--- config.mk ---
export PLATFORM = asap7
export DESIGN_NAME = note_scroller_flat
export DESIGN_NICKNAME = d
export VERILOG_FILES = /design/src/rtl/note_scroller_pkg.sv /design/src/rtl/note_scroller_if.sv /design/src/rtl/lane_scroller.sv /design/src/rtl/note_scroller.sv /design/src/flat_wrapper.sv
export SDC_FILE = /design/constraint.sdc
export NUM_CORES = 2
export LEC_CHECK = 0
export ABC_AREA = 0
export BUFFER_PORTS_ARGS = -buffer_cell BUFx2_ASAP7_75t_R
export CORE_AREA = 1 1 65.4 65.6
export CORNER = BC
export CTS_CLUSTER_DIAMETER = 30
export DETAILED_ROUTE_END_ITERATION = 8
export DIE_AREA = 0 0 66.4 66.6
export SLEW_MARGIN = 20
export SYNTH_ARGS = -nofsm -noshare
export SYNTH_HDL_FRONTEND = slang
export SYNTH_SLANG_ARGS = --single-unit
export TNS_END_PERCENT = 20
--- constraint.sdc ---
# times in ps, capacitances in fF
create_clock -name clk -period 1538 [get_ports clk]
set_clock_uncertainty 10 [all_clocks]
set_input_delay 307.6 -clock clk [delete_from_list [all_inputs] [get_ports clk]]
set_output_delay 307.6 -clock clk [all_outputs]
set_load 2 [all_outputs]
--- src/rtl/note_scroller_pkg.sv ---
// Shared constants, lane index type and row-span helper for the note scroller.
package mania_pkg;
    localparam int unsigned ROWS         = 480;
    localparam int unsigned LANES        = 4;
    localparam int unsigned NOTE_H_DEF   = 20;
    localparam int unsigned JUDGE_LO_DEF = 400;
    localparam int unsigned JUDGE_HI_DEF = 439;

    typedef logic [1:0]      lane_idx_t;
    typedef logic [ROWS-1:0] lane_bits_t;

    // Bitmap with rows lo..hi set; used for constant window and clear masks.
    function automatic lane_bits_t row_span(input int unsigned lo, input int unsigned hi);
        lane_bits_t m;
        m = '0;
        for (int unsigned y = 0; y < ROWS; y++) begin
            if (y >= lo && y <= hi) m[y] = 1'b1;
        end
        return m;
    endfunction
endpackage

--- src/rtl/note_scroller_if.sv ---
// Spawn request handshake between the note producer and the scroller.
interface note_scroller_if;
    import mania_pkg::*;

    logic             spawn_valid;
    logic [LANES-1:0] spawn_mask;
    logic             spawn_ready;

    modport master (output spawn_valid, output spawn_mask, input spawn_ready);
    modport slave  (input spawn_valid, input spawn_mask, output spawn_ready);
endinterface

--- src/rtl/lane_scroller.sv ---
// One lane: bitmap shift register, emit counter, key edge detect, hit/miss judging.
module lane_scroller
    import mania_pkg::*;
#(
    parameter int unsigned NOTE_H   = NOTE_H_DEF,
    parameter int unsigned JUDGE_LO = JUDGE_LO_DEF,
    parameter int unsigned JUDGE_HI = JUDGE_HI_DEF
) (
    input  logic       clk,
    input  logic       rst,
    input  logic       step_i,
    input  logic       load_i,
    input  logic       key_i,
    output lane_bits_t track_o,
    output logic       idle_o,
    output logic       hit_o,
    output logic       miss_o,
    output logic       hit_pulse_o,
    output logic       miss_pulse_o
);
    localparam int unsigned EW  = $clog2(NOTE_H + 1);
    localparam lane_bits_t  WIN = row_span(JUDGE_LO, JUDGE_HI);
    localparam lane_bits_t  CLR = row_span(JUDGE_LO - NOTE_H + 1, JUDGE_HI);

    lane_bits_t    track_q, track_d, clean;
    logic [EW-1:0] emit_q, emit_d;
    logic [2:0]    sync_q, sync_d;
    logic          hit_pulse_q, miss_pulse_q;
    logic          press;

    always_comb begin
        press  = sync_q[1] & ~sync_q[2];
        hit_o  = press & (|(track_q & WIN));
        // Clear is applied before the shift so a same-cycle hit suppresses the miss.
        clean  = hit_o ? (track_q & ~CLR) : track_q;
        miss_o = step_i & clean[JUDGE_HI] & ~clean[JUDGE_HI+1];
        track_d = step_i ? {clean[ROWS-2:0], (emit_q != '0)} : clean;
        emit_d = emit_q;
        if (load_i) begin
            emit_d = EW'(NOTE_H);
        end else if (step_i && emit_q != '0) begin
            emit_d = emit_q - EW'(1);
        end
        sync_d = {sync_q[1:0], key_i};
    end

    always_ff @(posedge clk) begin
        if (!rst) begin
            track_q      <= '0;
            emit_q       <= '0;
            sync_q       <= '0;
            hit_pulse_q  <= 1'b0;
            miss_pulse_q <= 1'b0;
        end else begin
            track_q      <= track_d;
            emit_q       <= emit_d;
            sync_q       <= sync_d;
            hit_pulse_q  <= hit_o;
            miss_pulse_q <= miss_o;
        end
    end

    assign track_o      = track_q;
    assign idle_o       = (emit_q == '0);
    assign hit_pulse_o  = hit_pulse_q;
    assign miss_pulse_o = miss_pulse_q;
endmodule

--- src/rtl/note_scroller.sv ---
// Four-lane note scroller: scroll divider, spawn handshake, score and combo.
module note_scroller
    import mania_pkg::*;
#(
    parameter int unsigned SCROLL_DIV = 250000,
    parameter int unsigned NOTE_H     = NOTE_H_DEF,
    parameter int unsigned JUDGE_LO   = JUDGE_LO_DEF,
    parameter int unsigned JUDGE_HI   = JUDGE_HI_DEF
) (
    input  logic             clk,
    input  logic             rst,
    input  logic             run,
    input  logic             key0,
    input  logic             key1,
    input  logic             key2,
    input  logic             key3,
    note_scroller_if.slave   spawn_if,
    output logic [ROWS-1:0]  track0,
    output logic [ROWS-1:0]  track1,
    output logic [ROWS-1:0]  track2,
    output logic [ROWS-1:0]  track3,
    output logic [LANES-1:0] hit_pulse,
    output logic [LANES-1:0] miss_pulse,
    output logic [15:0]      score,
    output logic [11:0]      combo
);
    localparam int unsigned     DIV_W    = (SCROLL_DIV > 1) ? $clog2(SCROLL_DIV) : 1;
    localparam logic [DIV_W-1:0] DIV_LAST = DIV_W'(SCROLL_DIV - 1);

    logic [DIV_W-1:0] div_q, div_d;
    logic             step, accept;
    logic [LANES-1:0] keys, idle, hit_now, miss_now, load;
    lane_bits_t       track_w [LANES];
    logic [15:0]      score_q, score_d;
    logic [11:0]      combo_q, combo_d;
    logic [2:0]       h;
    logic [16:0]      score_sum;
    logic [12:0]      combo_sum;

    assign keys                 = {key3, key2, key1, key0};
    assign spawn_if.spawn_ready = &idle;
    assign accept               = spawn_if.spawn_valid & spawn_if.spawn_ready;
    assign load                 = accept ? spawn_if.spawn_mask : '0;

    always_comb begin
        step  = run && (div_q == DIV_LAST);
        div_d = div_q;
        if (run) div_d = (div_q == DIV_LAST) ? '0 : div_q + DIV_W'(1);
    end

    for (genvar i = 0; i < LANES; i++) begin : g_lane
        lane_scroller #(
            .NOTE_H  (NOTE_H),
            .JUDGE_LO(JUDGE_LO),
            .JUDGE_HI(JUDGE_HI)
        ) u_lane (
            .clk         (clk),
            .rst         (rst),
            .step_i      (step),
            .load_i      (load[i]),
            .key_i       (keys[i]),
            .track_o     (track_w[i]),
            .idle_o      (idle[i]),
            .hit_o       (hit_now[i]),
            .miss_o      (miss_now[i]),
            .hit_pulse_o (hit_pulse[i]),
            .miss_pulse_o(miss_pulse[i])
        );
    end

    // A miss restarts the combo from this cycle's hits rather than from zero.
    always_comb begin
        h = '0;
        for (int unsigned i = 0; i < LANES; i++) h = h + 3'(hit_now[i]);
        score_sum = {1'b0, score_q} + 17'(h);
        score_d   = score_sum[16] ? '1 : score_sum[15:0];
        combo_sum = ((|miss_now) ? 13'd0 : {1'b0, combo_q}) + 13'(h);
        combo_d   = combo_sum[12] ? '1 : combo_sum[11:0];
    end

    always_ff @(posedge clk) begin
        if (!rst) begin
            div_q   <= '0;
            score_q <= '0;
            combo_q <= '0;
        end else begin
            div_q   <= div_d;
            score_q <= score_d;
            combo_q <= combo_d;
        end
    end

    assign track0 = track_w[0];
    assign track1 = track_w[1];
    assign track2 = track_w[2];
    assign track3 = track_w[3];
    assign score  = score_q;
    assign combo  = combo_q;
endmodule

--- src/flat_wrapper.sv ---
// flat-port wrapper written by rule: the top's interface ports become plain ports
module note_scroller_flat import mania_pkg::*;
#(
    parameter int unsigned SCROLL_DIV = 250000,
    parameter int unsigned NOTE_H     = NOTE_H_DEF,
    parameter int unsigned JUDGE_LO   = JUDGE_LO_DEF,
    parameter int unsigned JUDGE_HI   = JUDGE_HI_DEF
)
  (clk, rst, run, key0, key1, key2, key3, track0, track1, track2, track3, hit_pulse, miss_pulse, score, combo, spawn_if_spawn_valid, spawn_if_spawn_mask, spawn_if_spawn_ready);
  note_scroller_if spawn_if_i ();
  input  logic clk;
  input  logic rst;
  input  logic run;
  input  logic key0;
  input  logic key1;
  input  logic key2;
  input  logic key3;
  output logic [ROWS-1:0] track0;
  output logic [ROWS-1:0] track1;
  output logic [ROWS-1:0] track2;
  output logic [ROWS-1:0] track3;
  output logic [LANES-1:0] hit_pulse;
  output logic [LANES-1:0] miss_pulse;
  output logic [15:0] score;
  output logic [11:0] combo;
  input wire logic [$bits(spawn_if_i.spawn_valid)-1:0] spawn_if_spawn_valid;
  input wire logic [$bits(spawn_if_i.spawn_mask)-1:0] spawn_if_spawn_mask;
  output wire logic [$bits(spawn_if_i.spawn_ready)-1:0] spawn_if_spawn_ready;
  assign spawn_if_i.spawn_valid = spawn_if_spawn_valid;
  assign spawn_if_i.spawn_mask = spawn_if_spawn_mask;
  assign spawn_if_spawn_ready = spawn_if_i.spawn_ready;
  note_scroller #(.SCROLL_DIV(SCROLL_DIV), .NOTE_H(NOTE_H), .JUDGE_LO(JUDGE_LO), .JUDGE_HI(JUDGE_HI)) u_core (.clk(clk), .rst(rst), .run(run), .key0(key0), .key1(key1), .key2(key2), .key3(key3), .spawn_if(spawn_if_i), .track0(track0), .track1(track1), .track2(track2), .track3(track3), .hit_pulse(hit_pulse), .miss_pulse(miss_pulse), .score(score), .combo(combo));
endmodule
# After elaboration in Yosys (flattened, before gate mapping)

Cells that the tools add are included.

Equality and inequality tests: 1
Add/sub/neg operators: 10
Multiplexer cells: 21
Bitwise operators: 26
Reduce and logical (&&, ||, !) cells: 27

Operators with widths:

| cell                                                                | count |
|---|---|
| 480-bit two-way mux                                                 | 4 |
| 440-bit two-way mux                                                 | 4 |
| 40-bit OR reduction                                                 | 4 |
| 5-bit two-way mux                                                   | 8 |
| 12-bit two-way mux                                                  | 2 |
| 5-bit zero test                                                     | 4 |
| 5-bit nonzero test                                                  | 4 |
| 5-bit by 1-bit subtractor with 5-bit output (second input constant) | 4 |
| 18-bit by 1-bit adder with 18-bit output (second input constant)    | 1 |
| 18-bit == test (second input constant)                              | 1 |
| 18-bit two-way mux                                                  | 1 |
| 16-bit by 3-bit adder with 17-bit output                            | 1 |
| 1-bit AND                                                           | 17 |
| 16-bit two-way mux                                                  | 1 |
| 13-bit by 3-bit adder with 13-bit output                            | 1 |
| 1-bit inverter                                                      | 9 |
| 2-bit nonzero test                                                  | 4 |
| 2-bit OR reduction                                                  | 4 |
| 3-bit by 1-bit adder with 3-bit output                              | 2 |
| 1-bit logical AND                                                   | 5 |
| 4-bit two-way mux                                                   | 1 |
| 4-bit AND reduction                                                 | 1 |
| 4-bit OR reduction                                                  | 1 |
| 1-bit by 1-bit adder with 2-bit output                              | 1 |

Output and inout port bits: 1957
Register bits: 2006
Logic and storage cells: 116
Input port bits: 12

# Depth between registers and ports, before layout

Depth in word-level cells: 10
Mapped depth: 18
Mapped depth without buffers: 17

# Hierarchy

From an unflattened synthesis, not the netlist that was laid out.

Cell total of the unflattened synthesis: 10779
Area, all modules: 1291.875 µm²

By module, submodules not included:

| module        | cells each | instances | area an instance (µm²) | sequential area each (µm²) |
|---|---|---|---|---|
| lane_scroller | 2624       | 4         | 313.791                | 142.884 |
| note_scroller | 283        | 1         | 36.712                 | 13.414 |

# Least setup slack after synthesis

OpenSTA, ideal clock, no wires.

Kind: input -> register
Start point: input port run
End point: register u_core.combo_q[10], in the netlist u_core.combo[10]
Arrival time: 593.1 ps
Library setup time: 7.8 ps
Stages on the path: 12
Path buffers: 0
Setup slack: 927.1 ps
Required time: 1520.2 ps
Cell sequence: INVx2 OR5x2 OR4x1 OR4x1 NAND3x1 OR2x2 FAx1 OR2x2 OA211x2 AND3x2 AND2x4 AO21x1

Cells in the longest elaborated chain, start to end: 7
Elaborated cells on any way between the ends: 13
Classes of those cells: 1 x add/sub; 2 x mux; 8 x bitwise; 2 x reduce/logical

Ends and longest elaborated chain:

| what                                         | RTL line            | RTL |
|---|---|---|
| from (decl)                                  | flat_wrapper.sv:13  | `input logic run;` |
| 1-bit logical AND (*)                        | note_scroller.sv:46 | `step = run && (div_q == DIV_LAST);` |
| 1-bit AND (2 in a row)                       | lane_scroller.sv:36 | `miss_o = step_i & clean[JUDGE_HI] & ~clean[JUDGE_HI+1];` |
| 4-bit OR reduction (*)                       | note_scroller.sv:77 | `combo_sum = ((\|miss_now) ? 13'd0 : {1'b0, combo_q}) + 13'(h);` |
| 12-bit two-way mux (*)                       | note_scroller.sv:77 |  |
| 13-bit by 3-bit adder with 13-bit output (*) | note_scroller.sv:77 |  |
| 12-bit two-way mux (*)                       | note_scroller.sv:78 | `combo_d = combo_sum[12] ? '1 : combo_sum[11:0];` |
| to (signal assigned)                         | note_scroller.sv:89 | `combo_q <= combo_d;` |
| to (decl)                                    | note_scroller.sv:35 | `logic [11:0] combo_q, combo_d;` |

Mark *: on every way between the ends. The rest lies on a longest branch, timed or not.
A chain may end at the register's enable or synchronous reset.

# Worst setup path in the final report

Start point: input port run
End point: register u_core.g_lane[1].u_lane.track_q[80]

Cells in the longest elaborated chain, start to end: 2

Ends and longest elaborated chain:

| what                 | RTL line            | RTL |
|---|---|---|
| 1-bit logical AND    | note_scroller.sv:46 |  |
| 480-bit two-way mux  | lane_scroller.sv:37 | `track_d = step_i ? {clean[ROWS-2:0], (emit_q != '0)} : clean;` |
| to (signal assigned) | lane_scroller.sv:55 | `track_q <= track_d;` |
| to (decl)            | lane_scroller.sv:25 | `lane_bits_t track_q, track_d, clean;` |

No other way between the ends. The select of a mux whose other input is x is not followed.

==> flow_summary.ini <==
[run_status]
status = finished with violations
violations = max-slew violations

[sta]
max_freq_ghz = 1.32
setup_viol = 0
finalMaxSlewViolations = 36
rsz0062_at_grt = false
finalHoldViolCount = 0
relSlewSlack = -0.0636
tightest_slew_ps = 340
fin_setup_tns_ps = 0
finalWorstSetupSlack_ps = 780
min_period_ps = 758
finalCritPeriodShare = 0.493

[floorplan]
die_width_um = 66.4
initial_core_util = 0.303
die_y_um = 66.6
fp.dieArea_um2 = 4420
core_um2 = 4140
pin_count = 1969
core.rowCount = 238

[synth]
syn_nets = 10300
synth-seq-area-share = 0.466
synth_top_area_frac = 0.466
synth-main-ff-cell = DFFHQNx1
synth_area_leader_cell = DFFHQNx1
syn_area_per_cell_um2 = 0.122
ys_async_sr_fraction = 0
ys_ff_latch = 2006
ys_types = 43
syn_area_um2 = 1260
synth_warnings = 1
postSynthCellCount = 10300
ys_top_cells_by_area = DFFHQNx1, OA211x2, BUFx2

[power]
ir_drop_mv = 1.82
switchingPower_mw = 0.789
clockPowerShare = 0.488
leakage_nw = 1010
p_comb_frac = 0.012
internal-power_mw = 3.14
swShare = 0.201
power_density_nw_per_um2 = 2970
power_frac_seq = 0.500

[cts]
cts_root_buf = BUFx16f
htreeDepth = 3
cts_tree = done
insertion_delay_ps = 110
cts-resized-gates = 0
cts.sinks = 2006
hold_buffers = 0
clk_pin_slew_ps = 17
postCtsSetupBuffers = 0
cts_buffers = 109
cts_buffer_depth = 4

[detailed_routing]
routedWlPerCell_um = 3.17
antenna_left = 0
vias = 81100
drc = 0
drt-total-wl_um = 34500
first_pass_iters = 4
vias_per_cell = 7.44
drtIter0Drc = 2567

[placement]
place_congestion = 0.597
port_buffers = 1968
dpl_cell_area_um2 = 1260
pre_cts_ws_ps = 786
hpwl_um = 25800

[flow_run]
drv_cap = 0

[worst_hold_path]
hold_path.class = flip-flop to flip-flop

[final_layout]
drive_gt1_frac = 0.564
nNetsFinal = 10100
fin_area_um2 = 1330
n_antenna_cell = 0
syn2layout_area_growth_pct = 5.66

[setup_path]
cp_common_cell = BUFx6f
cp-start-kind = primary input
cp-end-kind = flip-flop
crit_slowest_cell = OA211x2
crit_fanout = 134
arrival_ps = 838
cp_data_required_time_ps = 1618
crit_path_cell_trace = BUFx2 > INVx2 > OR5x2 > OR4x2 > BUFx3 > BUFx6f > BUFx6f > OA211x2
slowest_delay_ps = 70
criticalPathCategory = primary input to flip-flop

[grt]
grtUsageTotal = 0.0881
grt_overflow = 0
grt_max_degree = 177
grt_pass1_vias = 69200
grt_pass1_wl_um = 47400
## synth_stat cells (all sizes together), types with 7 or more instances
library cell and instances:
NAND2 29, OAI22 172, XNOR2 34, BUF 2320, AND2 41, XOR2 7, OR4 11, OR3 22
AO32 62, AND5 17, OR2 1691, NOR2 20, AO21 16, DFFHQN 2006, AND4 47, OA21 20
AND3 47, AOI21 13, INV 1980, OA211 1681
## area by class of cell
cell class                      count  area (um^2)
Clock buffer                      168         59.3
Inverter                         1980         86.6
Clock inverter                     28         4.52
Sequential cell                  2006          585
Tap cell                          716         20.9
Multi-Input combinational cell   3958          415
Fill cell                       18300         2810
Timing Repair Buffer             2043          155
## per-layer routing
metal | track usage | wire length [um]
M3 | 0.170 | 15700
M2 | 0.188 | 12200
M5 | 0.0250 | 1880
M7 | 0 | 3
M4 | 0.0496 | 4660
M6 | 0.000400 | 17
## final timing paths
kind / from / end / slack (ps) / cells past startpoint
min: u_core.g_lane[1].u_lane.sync_q[0] / u_core.g_lane[1].u_lane.sync_q[1] / 18 / 1
max reg2reg: u_core.g_lane[0].u_lane.track_o[415] / u_core.score[13] / 926 / 16
max: run / u_core.g_lane[1].u_lane.track_o[80] / 780 / 8
min reg2reg: u_core.g_lane[1].u_lane.sync_q[0] / u_core.g_lane[1].u_lane.sync_q[1] / 18 / 1
## cell usage in the layout, fill, tap and decap left out, drive strengths merged
cell type | netlist | layout
XOR2 | 7 | 7
OR3 | 22 | 22
AOI21 | 13 | 13
NAND3 | 3 | 3
CKINVDC | 0 | 7
NOR2 | 20 | 20
AO21 | 16 | 16
OA211 | 1681 | 1681
AOI211 | 1 | 1
AND5 | 17 | 17
AND3 | 47 | 47
BUF | 2320 | 2211
OR2 | 1691 | 1691
AO211 | 1 | 1
AND4 | 47 | 47
OR4 | 11 | 11
OA33 | 3 | 3
INV | 1980 | 2001
FA | 4 | 4
OAI22 | 172 | 172
OR5 | 4 | 4
MAJ | 2 | 2
NAND2 | 29 | 29
AO22 | 4 | 4
XNOR2 | 34 | 34
AO32 | 62 | 62
OA21 | 20 | 20
OAI21 | 5 | 5
DFFHQN | 2006 | 2006
AND2 | 41 | 41
OA31 | 1 | 1
## logic make-up (layout without fill, tap and decap cells)
kind of cell / count (synthesis) / count (layout) / synth area share
buf+inv: 4300 / 4219 / 0.204
fa+ha+maj: 6 / 6 / 0.000860
flops: 2006 / 2006 / 0.466
xor+xnor: 41 / 41 / 0.00527
compound gates: 1979 / 1979 / 0.188
simple gates: 1932 / 1932 / 0.136
## metrics by stage
step	hold slack [ps]	instances	util	power [mW]
6_report	18.1	10900	0.321	3.93
5_1_grt	21.0	10900	0.321	4.00
4_1_cts	15.6	10900	0.319	3.96
3_5_place_dp	23.4	10700	0.304	2.08
3_3_place_gp	23.1	10700	0.304	2.08
2_1_floorplan	22.8	10300	-	2.08
## state kept, by name, summed over array words and instances (netlist names)
name and cells:
u_core.combo 12, u_core.div_q 18, u_core.g_lane.u_lane.emit_q 20, u_core.g_lane.u_lane.hit_pulse_o 4, u_core.g_lane.u_lane.miss_pulse_o 4, u_core.g_lane.u_lane.sync_q 12
u_core.g_lane.u_lane.track_o 1920, u_core.score 16
## power by group through the flow
stage	clock [mW]	combinational [mW]	sequential, mW
6_report	1.92	0.0455	1.97
5_1_grt	1.99	0.0478	1.96
4_1_cts	1.94	0.0448	1.97
3_5_place_dp	0	0.0448	2.04
3_3_place_gp	0	0.0451	2.04
2_1_floorplan	0	0.0437	2.04
## worst max-delay path: cells and delay by family
kind            cells  cell delay (ps)
compound gates      1               70
buf+inv             5              149
simple gates        2               92
Note: power is estimated with default switching activity, not from simulation.
